===== src/rtl/bioee_pkg.sv =====
// Shared types and default widths for the cyclic-voltammetry sweep sequencer.
package bioee_pkg;
    localparam int CODE_W_DEF = 16;
    localparam int CYC_W_DEF  = 8;

    typedef enum logic [1:0] {ST_IDLE, ST_RUN, ST_DRAIN} state_t;
    typedef enum logic [1:0] {PH_UP, PH_DOWN, PH_RET} phase_t;
endpackage


===== src/rtl/bioee_sweep_sequencer_if.sv =====
// DAC sample stream: code plus valid/ready handshake toward the serializer.
interface bioee_sweep_sequencer_if #(parameter int CODE_W = 16);
    logic [CODE_W-1:0] dac_code;
    logic              dac_valid;
    logic              dac_ready;

    modport master (output dac_code, output dac_valid, input dac_ready);
    modport slave  (input dac_code, input dac_valid, output dac_ready);
endinterface


===== src/rtl/bioee_edge_tick.sv =====
// Two-flop rising-edge detector for a divider output sampled in the clkin domain.
module bioee_edge_tick (
    input  logic clkin,
    input  logic rstn,
    input  logic lvl,
    output logic tick
);
    logic s0, s1;

    always_ff @(posedge clkin) begin
        if (!rstn) begin
            s0 <= 1'b0;
            s1 <= 1'b0;
        end else begin
            s0 <= lvl;
            s1 <= s0;
        end
    end

    assign tick = s0 & ~s1;
endmodule


===== src/rtl/bioee_sweep_sequencer.sv =====
// Triangle-sweep DAC code generator: start -> vertex_hi -> vertex_lo -> start, one step per tick.
module bioee_sweep_sequencer
    import bioee_pkg::*;
#(
    parameter int CODE_W = CODE_W_DEF,
    parameter int CYC_W  = CYC_W_DEF
) (
    input  logic                     clkin,
    input  logic                     rstn,
    input  logic                     step_clk,
    input  logic                     go,
    input  logic                     abort,
    input  logic [CODE_W-1:0]        start_code,
    input  logic [CODE_W-1:0]        vertex_hi,
    input  logic [CODE_W-1:0]        vertex_lo,
    input  logic [CODE_W-1:0]        step_size,
    input  logic [CYC_W-1:0]         num_cycles,
    bioee_sweep_sequencer_if.master  dac,
    output logic                     busy,
    output logic                     done,
    output logic                     cfg_err,
    output logic                     overrun,
    output logic                     dir_up,
    output logic [CYC_W-1:0]         cycle_count
);
    logic tick;

    bioee_edge_tick u_tick (
        .clkin (clkin),
        .rstn  (rstn),
        .lvl   (step_clk),
        .tick  (tick)
    );

    state_t            state, state_nxt;
    phase_t            phase, nxt_phase;
    logic [CODE_W-1:0] start_q, hi_q, lo_q, step_q, code_q, nxt_code;
    logic [CYC_W-1:0]  ncyc_q, cyc_q;
    logic              valid_q, busy_q, done_q, cfg_err_q, ovr_q, dir_q, nxt_dir;
    logic              cfg_ok, go_acc, go_rej, hs, advance, ovr_hit, cyc_end, last_cyc;
    logic [CODE_W:0]   sum, diff;

    assign cfg_ok  = (vertex_lo <= start_code) && (start_code <= vertex_hi) &&
                     (step_size != '0) && (num_cycles != '0);
    assign go_acc  = (state == ST_IDLE) && go && !abort && cfg_ok;
    assign go_rej  = (state == ST_IDLE) && go && !abort && !cfg_ok;
    assign hs      = valid_q && dac.dac_ready;
    // A tick that lands while a sample is still pending (even on its handshake cycle) is dropped.
    assign advance = (state == ST_RUN) && tick && !valid_q;
    assign ovr_hit = (state == ST_RUN) && tick && valid_q;

    // Extra MSB keeps the add/subtract from wrapping before the vertex clamp.
    assign sum  = {1'b0, code_q} + {1'b0, step_q};
    assign diff = {1'b0, code_q} - {1'b0, step_q};

    always_comb begin
        nxt_code  = code_q;
        nxt_phase = phase;
        nxt_dir   = dir_q;
        cyc_end   = 1'b0;
        case (phase)
            PH_UP: begin
                if (sum >= {1'b0, hi_q}) begin
                    nxt_code  = hi_q;
                    nxt_phase = PH_DOWN;
                    nxt_dir   = 1'b0;
                end else begin
                    nxt_code = sum[CODE_W-1:0];
                end
            end
            PH_DOWN: begin
                if (diff[CODE_W] || (diff[CODE_W-1:0] <= lo_q)) begin
                    nxt_code = lo_q;
                    if (lo_q == start_q) begin
                        cyc_end = 1'b1;
                    end else begin
                        nxt_phase = PH_RET;
                        nxt_dir   = 1'b1;
                    end
                end else begin
                    nxt_code = diff[CODE_W-1:0];
                end
            end
            default: begin
                if (sum >= {1'b0, start_q}) begin
                    nxt_code = start_q;
                    cyc_end  = 1'b1;
                end else begin
                    nxt_code = sum[CODE_W-1:0];
                end
            end
        endcase
        // A new cycle starts at start_code; if that is already vertex_hi the UP leg is empty.
        if (cyc_end) begin
            nxt_phase = (start_q == hi_q) ? PH_DOWN : PH_UP;
            nxt_dir   = (start_q != hi_q);
        end
    end

    assign last_cyc = cyc_end && ((cyc_q + CYC_W'(1)) == ncyc_q);

    always_comb begin
        state_nxt = state;
        case (state)
            ST_IDLE:  if (go_acc) state_nxt = ST_RUN;
            ST_RUN: begin
                if (abort)                    state_nxt = ST_IDLE;
                else if (advance && last_cyc) state_nxt = ST_DRAIN;
            end
            ST_DRAIN: if (abort || hs) state_nxt = ST_IDLE;
            default:  state_nxt = ST_IDLE;
        endcase
    end

    always_ff @(posedge clkin) begin
        if (!rstn) state <= ST_IDLE;
        else       state <= state_nxt;
    end

    always_ff @(posedge clkin) begin
        if (!rstn) begin
            start_q   <= '0;
            hi_q      <= '0;
            lo_q      <= '0;
            step_q    <= '0;
            ncyc_q    <= '0;
            code_q    <= '0;
            cyc_q     <= '0;
            phase     <= PH_UP;
            valid_q   <= 1'b0;
            busy_q    <= 1'b0;
            done_q    <= 1'b0;
            cfg_err_q <= 1'b0;
            ovr_q     <= 1'b0;
            dir_q     <= 1'b1;
        end else begin
            done_q    <= 1'b0;
            cfg_err_q <= 1'b0;
            if (hs) valid_q <= 1'b0;
            case (state)
                ST_IDLE: begin
                    if (go_acc) begin
                        start_q <= start_code;
                        hi_q    <= vertex_hi;
                        lo_q    <= vertex_lo;
                        step_q  <= step_size;
                        ncyc_q  <= num_cycles;
                        code_q  <= start_code;
                        cyc_q   <= '0;
                        phase   <= (start_code == vertex_hi) ? PH_DOWN : PH_UP;
                        dir_q   <= (start_code != vertex_hi);
                        valid_q <= 1'b1;
                        busy_q  <= 1'b1;
                        ovr_q   <= 1'b0;
                    end else if (go_rej) begin
                        cfg_err_q <= 1'b1;
                    end
                end
                ST_RUN: begin
                    if (abort) begin
                        valid_q <= 1'b0;
                        busy_q  <= 1'b0;
                        done_q  <= 1'b1;
                    end else if (advance) begin
                        code_q  <= nxt_code;
                        phase   <= nxt_phase;
                        dir_q   <= nxt_dir;
                        valid_q <= 1'b1;
                        if (cyc_end) cyc_q <= cyc_q + CYC_W'(1);
                    end else if (ovr_hit) begin
                        ovr_q <= 1'b1;
                    end
                end
                ST_DRAIN: begin
                    if (abort || hs) begin
                        valid_q <= 1'b0;
                        busy_q  <= 1'b0;
                        done_q  <= 1'b1;
                    end
                end
                default: ;
            endcase
        end
    end

    assign dac.dac_code  = code_q;
    assign dac.dac_valid = valid_q;
    assign busy          = busy_q;
    assign done          = done_q;
    assign cfg_err       = cfg_err_q;
    assign overrun       = ovr_q;
    assign dir_up        = dir_q;
    assign cycle_count   = cyc_q;
endmodule


===== src/flat_wrapper.sv =====
// flat-port wrapper written by rule: the top's interface ports become plain ports
module bioee_sweep_sequencer_flat import bioee_pkg::*;
#(
    parameter int CODE_W = CODE_W_DEF,
    parameter int CYC_W  = CYC_W_DEF
)
  (clkin, rstn, step_clk, go, abort, start_code, vertex_hi, vertex_lo, step_size, num_cycles, busy, done, cfg_err, overrun, dir_up, cycle_count, dac_dac_code, dac_dac_valid, dac_dac_ready);
  bioee_sweep_sequencer_if #(.CODE_W(CODE_W)) dac_i ();
  input  logic clkin;
  input  logic rstn;
  input  logic step_clk;
  input  logic go;
  input  logic abort;
  input  logic [CODE_W-1:0] start_code;
  input  logic [CODE_W-1:0] vertex_hi;
  input  logic [CODE_W-1:0] vertex_lo;
  input  logic [CODE_W-1:0] step_size;
  input  logic [CYC_W-1:0] num_cycles;
  output logic busy;
  output logic done;
  output logic cfg_err;
  output logic overrun;
  output logic dir_up;
  output logic [CYC_W-1:0] cycle_count;
  output wire logic [$bits(dac_i.dac_code)-1:0] dac_dac_code;
  output wire logic [$bits(dac_i.dac_valid)-1:0] dac_dac_valid;
  input wire logic [$bits(dac_i.dac_ready)-1:0] dac_dac_ready;
  assign dac_dac_code = dac_i.dac_code;
  assign dac_dac_valid = dac_i.dac_valid;
  assign dac_i.dac_ready = dac_dac_ready;
  bioee_sweep_sequencer #(.CODE_W(CODE_W), .CYC_W(CYC_W)) u_core (.clkin(clkin), .rstn(rstn), .step_clk(step_clk), .go(go), .abort(abort), .start_code(start_code), .vertex_hi(vertex_hi), .vertex_lo(vertex_lo), .step_size(step_size), .num_cycles(num_cycles), .dac(dac_i), .busy(busy), .done(done), .cfg_err(cfg_err), .overrun(overrun), .dir_up(dir_up), .cycle_count(cycle_count));
endmodule

===== config.mk =====
export PLATFORM = ihp-sg13g2
export DESIGN_NAME = bioee_sweep_sequencer_flat
export DESIGN_NICKNAME = d
export VERILOG_FILES = /design/src/rtl/bioee_pkg.sv /design/src/rtl/bioee_sweep_sequencer_if.sv /design/src/rtl/bioee_edge_tick.sv /design/src/rtl/bioee_sweep_sequencer.sv /design/src/flat_wrapper.sv
export SDC_FILE = /design/constraint.sdc
export NUM_CORES = 1
export LEC_CHECK = 0
export BUFFER_PORTS_ARGS = -buffer_cell sg13g2_buf_4
export CAP_MARGIN = 10
export CORE_MARGIN = 22
export CORE_UTILIZATION = 45
export DETAILED_ROUTE_END_ITERATION = 7
export SLEW_MARGIN = 40
export SYNTH_ARGS = -nofsm -noshare
export SYNTH_HDL_FRONTEND = slang
export SYNTH_SLANG_ARGS = --single-unit

===== constraint.sdc =====
create_clock -name clkin -period 9.7 [get_ports clkin]
set_input_delay 1.94 -clock clkin [delete_from_list [all_inputs] [get_ports clkin]]
set_output_delay 1.94 -clock clkin [all_outputs]
set_load 0.05 [all_outputs]

==> results of run 1 <==
==> layer usage <==
| metal | up-vias | part of all wire, % | GRT usage, % |
|---|---|---|---|
| Metal1 | 5679 | - | - |
| Metal2 | 5176 | 47 | 22.0 |
| Metal3 | 311 | 50 | 17.0 |
| Metal4 | 0 | 3.3 | 0.0797 |
| Metal5 | - | 0 | 0 |
==> path summary, 6_finish.rpt <==
kind | startpoint | to | slack, ns
worst max register to register | u_core.dac.dac_code[0] | u_core.dac.dac_code[9] | 4.81
worst min register to register | u_core.u_tick.s0 | u_core.u_tick.s1 | 0.29
worst max-delay path | u_core.dac.dac_code[0] | u_core.dac.dac_code[9] | 4.81
worst min-delay path | u_core.u_tick.s0 | u_core.u_tick.s1 | 0.29
==> cells in the mapped netlist (23+ instances only) <==
library cell | number | share of area [%]
a221oi_1 | 61 | 4.3
o21ai_1 | 121 | 5.4
dfrbpq_1 | 108 | 26
and2_1 | 107 | 4.7
buf_1 | 157 | 5.6
nor3_1 | 43 | 1.9
xor2_1 | 31 | 2.2
or2_1 | 30 | 1.3
a22oi_1 | 43 | 2.3
xnor2_1 | 56 | 4.0
nand4_1 | 36 | 1.9
nand2_1 | 83 | 2.9
mux2_1 | 96 | 8.5
buf_4 | 23 | 1.6
nor2b_1 | 25 | 1.1
nand2b_1 | 54 | 2.4
inv_1 | 69 | 1.8
a21o_1 | 40 | 2.5
nor4_1 | 33 | 1.8
buf_2 | 23 | 1.0
nand3_1 | 47 | 2.1
nor2_1 | 146 | 5.2
a21oi_1 | 86 | 3.8
==> where the power goes <==
group | switching (W) | internal, W | total [W]
logic | 0.000166 | 0.000126 | 0.000292
registers | 0.0000122 | 0.000618 | 0.000631
clock network | 0.000139 | 0.000249 | 0.000389
==> critical path, cell delays in order (launching register included) <==
cell      delay (ns)
dfrbpq_1        0.29
a22oi_1         0.20
o21ai_1         0.29
a221oi_1        0.31
nor4_2          0.35
a21oi_2         0.15
a221oi_1        0.40
or4_2           0.23
and4_1          0.17
o21ai_1         0.14
xor2_1          0.34
o21ai_1         0.10
nand2_1         0.08
nand4_1         0.54
nor2_1          0.59
mux2_1          0.27
a221oi_1        0.22
o21ai_1         0.11
==> cells in the final DEF (no fill, tap or decap), drive strengths merged <==
cell type / n
dfrbpq: 108
a21o: 40
and2: 107
mux2: 96
tiehi: 108
a21oi: 90
nand3: 47
or4: 7
nand3b: 10
a22oi: 43
nand4: 36
and4: 8
xor2: 31
xnor2: 56
a221oi: 61
and3: 12
nor3: 44
or2: 30
inv: 76
buf: 214
nand2: 83
nor2: 151
or3: 11
nor4: 37
nand2b: 55
nor2b: 28
o21ai: 121
==> logic make-up after synthesis <==
group                  Yosys count  synth area share, %
multiplexers                    96                 8.50
AND/OR/NAND/NOR                666                 29.5
flip-flops                     108                 25.8
other                            1               0.0354
buffers and inverters          284                 11.4
XOR/XNOR                        87                 6.17
AO/OA/AOI/OAI                  355                 18.5
==> registers in the layout (all words and copies together) (netlist names) <==
register / cells
u_core.ncyc_q: 8
u_core.u_tick.s1: 1
u_core.dac.dac_code: 16
u_core.busy: 1
u_core.hi_q: 16
u_core.cycle_count: 8
u_core.cfg_err: 1
u_core.lo_q: 16
u_core.u_tick.s0: 1
u_core.phase: 2
u_core.done: 1
u_core.dir_up: 1
u_core.start_q: 16
u_core.state: 2
u_core.dac.dac_valid: 1
u_core.overrun: 1
u_core.step_q: 16
==> cell type report <==
cell class	count	area, µm²	share of cell area, %
Clock buffer	17	749	3.36
Inverter	72	405	1.81
Tie cell	108	784	3.52
Multi-Input combinational cell	1204	12800	57.6
Timing Repair Buffer	197	2210	9.89
Sequential cell	108	5290	23.7
Clock inverter	4	21.8	0.0976
==> through the flow <==
step           hold slack [ns]  worst slack [ns]  util (%)
5_1_grt                  0.323              4.48      49.4
3_5_place_dp             0.287              4.69      47.7
4_1_cts                  0.298              4.87      49.4
6_report                 0.293              4.81      49.4
2_1_floorplan            0.262              5.57         -
3_3_place_gp             0.285              4.75      47.7
==> summary by stage, run 1 <==
Critical path
At the worst endpoint, the required time is between 9 and 10 ns. For the worst setup path, the data arrival time is 5.07 ns. The worst setup path is launched from a register. The worst setup path is captured at a register. The critical path in this run is classified as register to register.

The depth of the worst register-to-register path is 17. The largest fanout on the critical path is 8.

STA
After layout, the worst path uses 50.4% of the clock period. Static timing analysis puts the maximum clock frequency at 204 MHz. The max-fanout violation count is 1. Headroom to the max-slew limit came out at ~74%. Summed over all failing endpoints, the final setup total negative slack is 0 ns. The max-slew violation count was 0. Setup repair after global routing left no endpoint under its margin. The final critical-path required period is 4.89 ns. The final hold violation count is 0.

Setup violations remaining at the end of the flow were counted as 0. The worst setup skew after layout is 0.0196 ns. The measured slew at the worst slew-check pin is between 0.6 and 0.7 ns.

Die
The total area inside the core boundary comes to 45100 µm². In this run the horizontal extent of the chip is around 260 µm. Tap insertion was completed with 0 tapcells. The vertical extent of the die is 257 µm. The die covers 66200 µm². The initial utilization of the core area, before any placement, comes to 45.4%.

The boundary pin count is between 100 and 150. The standard-cell row count is 56.

Pwr
IR analysis of the VDD net gives a maximum drop of 1290 µV. For this design the static power due to leakage is about 1500 nW. For this design the ratio of total power to cell area is 58.9 nW/µm². Overall power consumption after layout is estimated at 0.00131 W.

Route
The detailed-route wire length per cell is about 28 µm. The total via count after detailed routing is 11.2k. Wire segments on Metal4 add up to 1620 µm in the final route. The number of DRC markers in iteration 0 is approximately 600.

The count of nets left with antenna violations once routing finished came out at 0. The final layout contains routed wiring with a total length of 48700 µm. The wire length on Metal2 is 22900 µm. The routed wire length on Metal3 is 24200 µm. Dividing the detail-routed via count by the number of cells gives 6.53. For this run, design rule violations remaining after detail routing come to 0. The number of iterations in the first detailed-routing pass is 4.

GRT
Entering global routing, the biggest net connects 17 pins. The first global-routing pass estimated 74200 µm of wire. The number of antenna violations at the first check in global routing came to 0.

Summed over all layers, the global routing overflow is 0. The overall fraction of global-route tracks in use is under 10%. The number of global-route vias before repair is 11.0k.

Clock network
The number of gates resized after CTS is 0. After clock tree synthesis, the flow added hold-fix buffers numbering 0. In this run the number of H-tree levels came out at 4. For the worst-skew pair, the clock arrives at the later sink with an insertion delay of 0.32 ns.

In this run, CTS created clock tree buffers numbering 17. The number of sinks on the clock net is 108. The clock-pin transition on the worst setup and hold timing paths is around 0.030 ns. The number of buffers added for setup after CTS is 0. Counting along the longest clock path gives a buffer depth of 2.

The clock tree from TritonCTS is done. Clock tree synthesis selected as its root buffer the cell buf_8.

Synth
The sequential cell area fraction in the yosys report is 25.8%. A synthesized cell averages approximately 13 µm². In this run, distinct cell masters in the synthesized netlist total 41. The synthesized design contains 108 register bits.

Synthesis handed over a netlist of 1597 instances. The netlist area before placement is 20500 µm². The flip-flop cell with the highest count after synthesis is dfrbpq_1. For this run, the number of Yosys warnings is 1.

Placement
In this run the tool buffered the top-level ports with approximately 110 buffer cells. The wire-length estimate of the detail-placed layout is between 30000 and 40000 µm. The total instance count after detailed placement is 1689. The area of placed instances is 21500 µm². The placer congestion estimate is 0.537.

Cells and area
The fraction of layout cells with a size suffix above 1 is 8.65%. After the last flow step, the layout net total stands at 1786. The post-synthesis to final-layout area growth is 8.87%. The layout has approximately 2.8k filler cells. Excluding fillers, the count of instances in the completed layout stands at 1710.

The number of diodes is 0. The finished cells cover 22300 µm².

Worst hold path
The type of the tightest min-delay check is register to register. The worst hold path was traced through 2 stages.

Flow run
Max-cap violations in this run came to 0.

Status
The flow ran to the end, but the final reports show violations. The checks that failed: fanout limit.
Power figures use the tool's default switching activity.
==> run 2, diff against run 1 <==
Settings changed: PLACE_DENSITY from default to 0.65.
Clock period 9.7 ns to 4.1 ns, I/O delays scaled along.
==> run 2 against run 1 <==
Net effect: the run still ends with fanout limit unresolved; cell count grew 1.6%; core utilization is 0.57 points higher; worst hold slack improved by 0.0057 ns; highest routed layer is now Metal5; via count up 0.32%; fmax rose by 32%; non-clock buffer count grew 28; combinational power grew 140%; critical endpoint is now u_core.dac.dac_code[4].
==> summary by stage, run 2 (synthesis results as in run 1) <==
Status
The run finished, with violations left. The checks that failed: fanout limit.

Die
For this design the top-level I/O count stands at 108. The floorplan step defined a die boundary enclosing ~66000 µm². Measured along the x axis, the die boundary spans 257 µm. The vertical extent of the die is 257 µm. After floorplanning, the core was sized to cover around 45000 µm². The floorplan has between 50 and 60 rows. The initial standard-cell utilization of the core is 45.4%. The tap cell count is 0.

Placement
The count of buffers added on input and output ports is 107. The total instance count after detailed placement is 1705. Summed over all nets, the half-perimeter wirelength after detailed placement is 40500 µm. The placer congestion estimate is 0.539.

Route
The detailed router finished its first iteration with 585 violations. For this run, design rule violations remaining after detail routing come to 0. Dividing the detail-routed wire length by the instance count gives 28.1 µm. Wires add up to 48800 µm. The total via count after detailed routing is approximately 11k. The number of nets with antenna violations after routing is 0. The number of iterations in the first detailed-routing pass is 5.

The average vias per placed instance is between 6 and 7.

STA
The final hold violation count is 0. The max-slew violation count is 0. For the final routed database, the setup TNS stands at 0 ns. The worst setup skew after layout is 0.0185 ns. Hold is met by 0.299 ns. The measured slew at the worst slew-check pin is 0.631 ns.

Based on the critical path, the design can be clocked at up to ~270 MHz. The max-fanout violation count is 1. Setup repair after global routing left no endpoint under its margin. Subtracting the final worst setup slack from the clock period gives roughly 3.7 ns. The worst path uses 90.5% of the clock period. The count of endpoints failing setup in the final report is 0. The max-slew headroom at the worst pin is 74.8%.

Critical path
The stage delay of the slowest cell on the critical path is 0.29 ns. The largest individual stage delay along the critical path comes from the cell a221oi_1. Together, buffers and inverters on the worst path number 3.

For the worst setup path, the data arrival time is roughly 4 ns. STA classifies the critical path startpoint as a register. The critical path class is register to register. The kind of cell with the highest combined delay along the critical path is compound AO/OA/AOI/OAI gates. The worst setup path is captured at a register. The critical path goes through buf_1, nor2_2, o21ai_1, a221oi_1, buf_1, nor4_1, a21oi_1, a221oi_1, nand3b_1, nand2_1, a221oi_1, a22oi_1, nand4_1, and3_2, a21o_1, and2_1, buf_2, mux2_1, a221oi_1, o21ai_1.

At the worst endpoint, the required time is 4.28 ns. The largest fanout on the critical path is 8. Among the stages of the critical path, the cell type that occurs most often is a221oi_1.

Pwr
VDD sags by at most 3270 µV. The register share of total power is 47.8%. The internal portion of the total power is 0.00236 W. After layout, the design draws a total of between 0.003 and 0.004 W. Net switching is 24.2% of the power. The clock network fraction of total power is ~30%.

The power dissipated by switching net loads is 0.000754 W. The static power due to leakage is 1510 nW. Per report_power, the combinational group accounts for ~23% of the total. For this design the ratio of total power to cell area is ~140 nW/µm².

Cells and area
The post-synthesis to final-layout area growth is 10.1%. For this run, the number of standard cells in the final layout without fillers is 1738. The library cell used most frequently in the layout, excluding fill and tap cells, is nor2_1.

Of the cells placed in the final design, the portion with a size suffix greater than 1 is 9.21%. The top cell types in the final layout, fill and taps aside, are nor2_1 (146), o21ai_1 (121), buf_4 (110). Counting the fill cells in the layout gives 2771. The number of diodes is 0. The final-stage net count is 1814.

Clock network
Clock tree synthesis selected as its root buffer the cell buf_8. In this run, CTS created clock tree buffers numbering 17. The clock tree from TritonCTS is done. The number of buffers added for setup after CTS is 0. The quantity of hold-fixing buffers added after cts is 0. The number of sinks on the clock net is 108.

The maximum root-to-sink buffer count is 2. At the later pin of the worst-skew pair, clock insertion delay measures 0.31 ns. After clock tree synthesis, the clock-pin slew on the worst setup and hold paths is 0.03 ns. The number of gates resized after CTS is 0.

The H-tree depth is 4.

GRT
Entering global routing, the biggest net connects 17 pins. The overall fraction of global-route tracks in use is 9.75%. The total grt overflow is 0.

The number of global-route vias before repair came to 11.2k. The first global-routing pass estimated 75300 µm of wire. The number of antenna violations at the first check in global routing is 0.

Worst hold path
The min-delay analysis places its worst path in the category register to register.

Flow run
The number of maximum-capacitance violations is 0.
==> run 2: through the flow <==
stage | cell area, µm² | util (%) | worst slack [ns]
floorplan | 21300 | - | 0.769
global placement | 21700 | 48.1 | 0.446
detailed placement | 21700 | 48.1 | 0.323
CTS | 22500 | 49.8 | 0.303
global route | 22600 | 50.0 | 0.0138
finish | 22600 | 50.0 | 0.389
==> run 2: per-layer routing <==
layer	global-route usage [%]	part of all wire, %	wire (µm)	up-vias
Metal1	-	-	-	5741
Metal2	22.1	47	22700	5069
Metal5	0.131	0.41	198	-
Metal4	0.113	4.0	1930	15
Metal3	17.1	49	24000	377
==> run 2: final timing paths <==
check,from,endpoint,slack (ns),depth (start not counted)
worst min-delay path,u_core.u_tick.s0,u_core.u_tick.s1,0.30,2
worst min register to register,u_core.u_tick.s0,u_core.u_tick.s1,0.30,2
worst max-delay path,u_core.dac.dac_code[1],u_core.dac.dac_code[4],0.39,20
worst max register to register,u_core.dac.dac_code[1],u_core.dac.dac_code[4],0.39,20
==> run 2: cell type report <==
cell class              instances  area (µm²)  share of cell area, %
clock inverters                 4        21.8                 0.0965
multi-input cells            1204       12800                   56.9
repair buffers                225        2460                   10.9
inverters                      72         405                   1.79
flip-flops and latches        108        5290                   23.5
clock buffers                  17         749                   3.32
tie cells                     108         784                   3.48
==> run 2: power groups by stage <==
stage,Sequential (W),Combinational (W),Clock [W]
6_report,0.00149,0.000705,0.000922
5_1_grt,0.00150,0.000766,0.000974
4_1_cts,0.00149,0.000690,0.000937
3_5_place_dp,0.00151,0.000687,0
3_3_place_gp,0.00151,0.000678,0
2_1_floorplan,0.00150,0.000538,0
==> run 2: tightest hold or removal path: stages (launching register included) <==
cell      delay (ns)
dfrbpq_1        0.17
inv_1           0.05
nor2_1          0.04
==> run 3, diff against run 2 <==
Settings changed: ABC_AREA from default to 1, PLACE_DENSITY 0.65 to 0.67.
==> run 3 against run 2 <==
Net effect: combinational power increased by 17%; the run still ends with fanout limit unresolved; global-route usage grew 0.079 points; largest power group unchanged; design area decreased by 18%.
==> summary by stage, run 3 <==
Status
The flow ran to the end, but the final reports show violations. The checks that failed: fanout limit.

STA
Setup violations remaining at the end of the flow were counted as 0. The max-fanout violation count is 1. In the final timing run, aggregate negative setup slack is 0 ns.

In the finished design, the share of the clock period the worst path needs comes to a little under nine tenths. The final critical-path required period is between 3 and 4 ns. The max-slew violation count is 0. Setup repair after global routing left no endpoint under its margin. The final hold violation count is 0. For this run, the top clock speed supported by timing is 286 MHz. In this run the tightest slew margin relative to its limit is 85.2%. The worst setup skew after layout is about 0.0070 ns. The tightest hold path in the finished design has a slack of about 0.3 ns.

The measured slew at the worst slew-check pin is 0.372 ns.

Synth
After synthesis the cells add up to between 15000 and 20000 µm². The XOR/XNOR share of the synthesized area is between 4 and 5%. The share of synthesized cell area in and, or, nand and nor gates is between 30% and 40%. Yosys attributes the largest share of cell area to dfrbpq_1 (34%), nand2_1 (13%), a21oi_1 (9.6%). Counting flops and latches in the post-synthesis netlist gives 108. The portion of netlist area occupied by mux cells is 0%.

The most used flip-flop cell after synthesis is dfrbpq_1. The synthesized netlist devotes between 15 and 20% of its cell area to compound gates. The portion of synthesized cell area occupied by the leading cell type is 34.1%. For this run, the number of Yosys warnings is 1.

dfrbpq_1 takes more of the synthesized area than any other cell. The number of library cell types mapped by synthesis is 32. The share of the Yosys chip area taken by registers is between 30% and 40%. The leading cell type by number of instances after synthesis is nand2_1. Dividing the synthesized area by the synthesized cell count gives 11.7 µm². Sorting the synthesized cells by how often they occur yields nand2_1 (288), inv_1 (173), a21oi_1 (165). The largest family of logic cells by synthesized area is simple AND/OR/NAND/NOR gates.

The synthesized instance count is between 1k and 1.5k.

Route
The number of DRC markers in iteration 0 is 555. Summing over every cut layer, the via total after detailed routing is 8961. The routed wire length on Metal3 is 19300 µm.

For this block, wires on Metal2 add up to 17900 µm. The top metal layer carrying routed signals is Metal5. After detailed routing, the average wire length per cell comes to 24.4 µm.

The sum of Metal4 wire segment lengths after detailed routing is 1190 µm. Dividing the detail-routed via count by the number of cells gives 5.70. The number of DRC violations after detailed routing is 0. In this run the remaining antenna-violating nets after routing total 0. The routed wire length is 38400 µm. The number of iterations in the first detailed-routing pass is 5.

Cells and area
The repair_antennas step left the layout with diodes totalling 0. The post-synthesis to final-layout area growth is 19.7%. Cells fill 55.3% of the core in the end. The fill cell total of the finished layout is 2018. The most common cell after layout, fill and taps aside is nand2_1. The top cell types in the final layout, fill and taps aside, are nand2_1 (288), inv_1 (177), a21oi_1 (165). The final layout contains around 1.6k nets. Cells with a size suffix above 1 make up 11.3% of the layout. The final non-filler cell area is around 19000 µm².

Placement
The port buffer count is ~110. At the end of routability-driven placement, the weighted congestion stood at around 0.55. Summed over all nets, the half-perimeter wirelength after detailed placement is 32600 µm. The area of placed instances is 17800 µm².

Die
The flow inserted 0 tap cells. The floorplan has 48 rows. The total core area is 33600 µm².

The overall die area is 52800 µm². Once the floorplan was initialized, standard cells occupied 46.2% of the core. The width of the die is 230 µm. The vertical extent of the die is 230 µm. The boundary pin count is 108.

Critical path
The largest fanout on the critical path is 8. The depth of the worst register-to-register path is 35. The setup path with the least slack is of type register to register.

For the worst setup path, the data arrival time is 3.68 ns. On the worst path, the slowest cell contributes a delay of 0.31 ns. The reg-to-reg setup timing slack is 0.60 ns. The required arrival time at the worst endpoint is 4.28 ns. The origin of the critical flop-to-flop path is u_core.dac.dac_code[0].

The kind of end point of the critical path is a register. The endpoint identified for the worst register-to-register timing path is u_core.cycle_count[2]. The dominant cell type by count on the critical path is nand2_2. On the critical path, the stage with the largest delay is an instance of nand3_1.

The startpoint type of the worst setup path is a register.

Worst hold path
The min-delay analysis places its worst path in the category register to register. The cell depth of the worst min-delay path is 2. The path with the worst hold slack has its endpoint at u_core.u_tick.s1.

The hold path startpoint is u_core.u_tick.s0.

Clock network
The H-tree was split into 4 levels. Once the clock tree was built, the resizer swapped 0 gates to a different size. The clock buffer count from CTS is 17. Clock tree synthesis found a total of between 100 and 150 sinks. Once the clock tree was built, the setup fixing pass inserted 0 buffers. TritonCTS built the clock tree. The tree is rooted in a buf_8. For the worst-skew pair, the clock arrives at the later sink with an insertion delay of around 0.30 ns. Buffers inserted to repair hold after CTS numbered 0. After clock tree synthesis, the clock-pin slew on the worst setup and hold paths is 0.03 ns. The clock passes through at most 2 buffers.

GRT
Global routing consumed, over all layers together, 9.83% of the routing resources. The first global-routing pass estimated about 59000 µm of wire. The number of global-route vias before repair was 8929. The total overflow left after global routing is 0. The number of antenna violations at the first check in global routing came to 0.

Entering global routing, the biggest net connects 17 pins.

Pwr
The cell area power density is 177 nW/µm². The maximum VDD drop is 2970 µV. Overall power consumption after layout is estimated at 0.00329 W.

In this run the static leakage power is 1010 nW.

Flow run
The number of maximum-capacitance violations is 0.
==> run 3: per-layer routing <==
metal,vias up,global-route usage [%]
Metal5,-,0
Metal1,4776,-
Metal2,3996,21.9
Metal3,187,17.7
Metal4,2,0.0423
==> run 3: worst max-delay path by stage <==
stage	startpoint	endpoint	cells past startpoint
global placement	u_core.dac.dac_code[0]	u_core.cycle_count[3]	35
CTS	u_core.dac.dac_code[0]	u_core.cycle_count[2]	35
global route	u_core.dac.dac_code[0]	u_core.cycle_count[2]	35
floorplan	u_core.dac.dac_code[1]	u_core.cycle_count[6]	31
finish	u_core.dac.dac_code[0]	u_core.cycle_count[2]	35
detailed placement	u_core.dac.dac_code[0]	u_core.cycle_count[2]	35
==> run 3: cells by family (layout without fill, tap and decap cells) <==
kind of cell,count (synthesis),in the layout
AOI/OAI and AO/OA,309,309
xor gates and xnor gates,51,51
buffers and inverters,241,374
DFF,108,108
other,1,108
and+or+nand+nor,623,623
==> run 3: cell type report <==
| type | instances | area, µm² | share of cell area (%) |
|---|---|---|---|
| Inverter | 178 | 978 | 5.26 |
| Tie cell | 108 | 784 | 4.22 |
| Clock inverter | 4 | 21.8 | 0.117 |
| Clock buffer | 17 | 749 | 4.03 |
| Multi-Input combinational cell | 983 | 8720 | 46.9 |
| Timing Repair Buffer | 175 | 2050 | 11.0 |
| Sequential cell | 108 | 5290 | 28.5 |
==> run 3: where the power goes <==
part	switching, W	total, W	internal [W]
clock network	0.000324	0.000912	0.000588
logic	0.000534	0.000826	0.000292
registers	0.0000498	0.00156	0.00151
total	0.000907	0.00329	0.00239
==> run 3: metrics by stage <==
stage,setup WS [ns],std cells
floorplan,1.35,1440
global placement,0.706,1552
detailed placement,0.623,1552
CTS,0.603,1573
global route,0.197,1573
finish,0.601,1573
==> run 3: critical path, delay by kind of cell (launching register included) <==
family                    cells  cell delay, ns
AOI/OAI and AO/OA             4            0.38
xor gates and xnor gates      1            0.15
buffers and inverters         2            0.31
DFF                           1            0.24
and+or+nand+nor              28            2.31
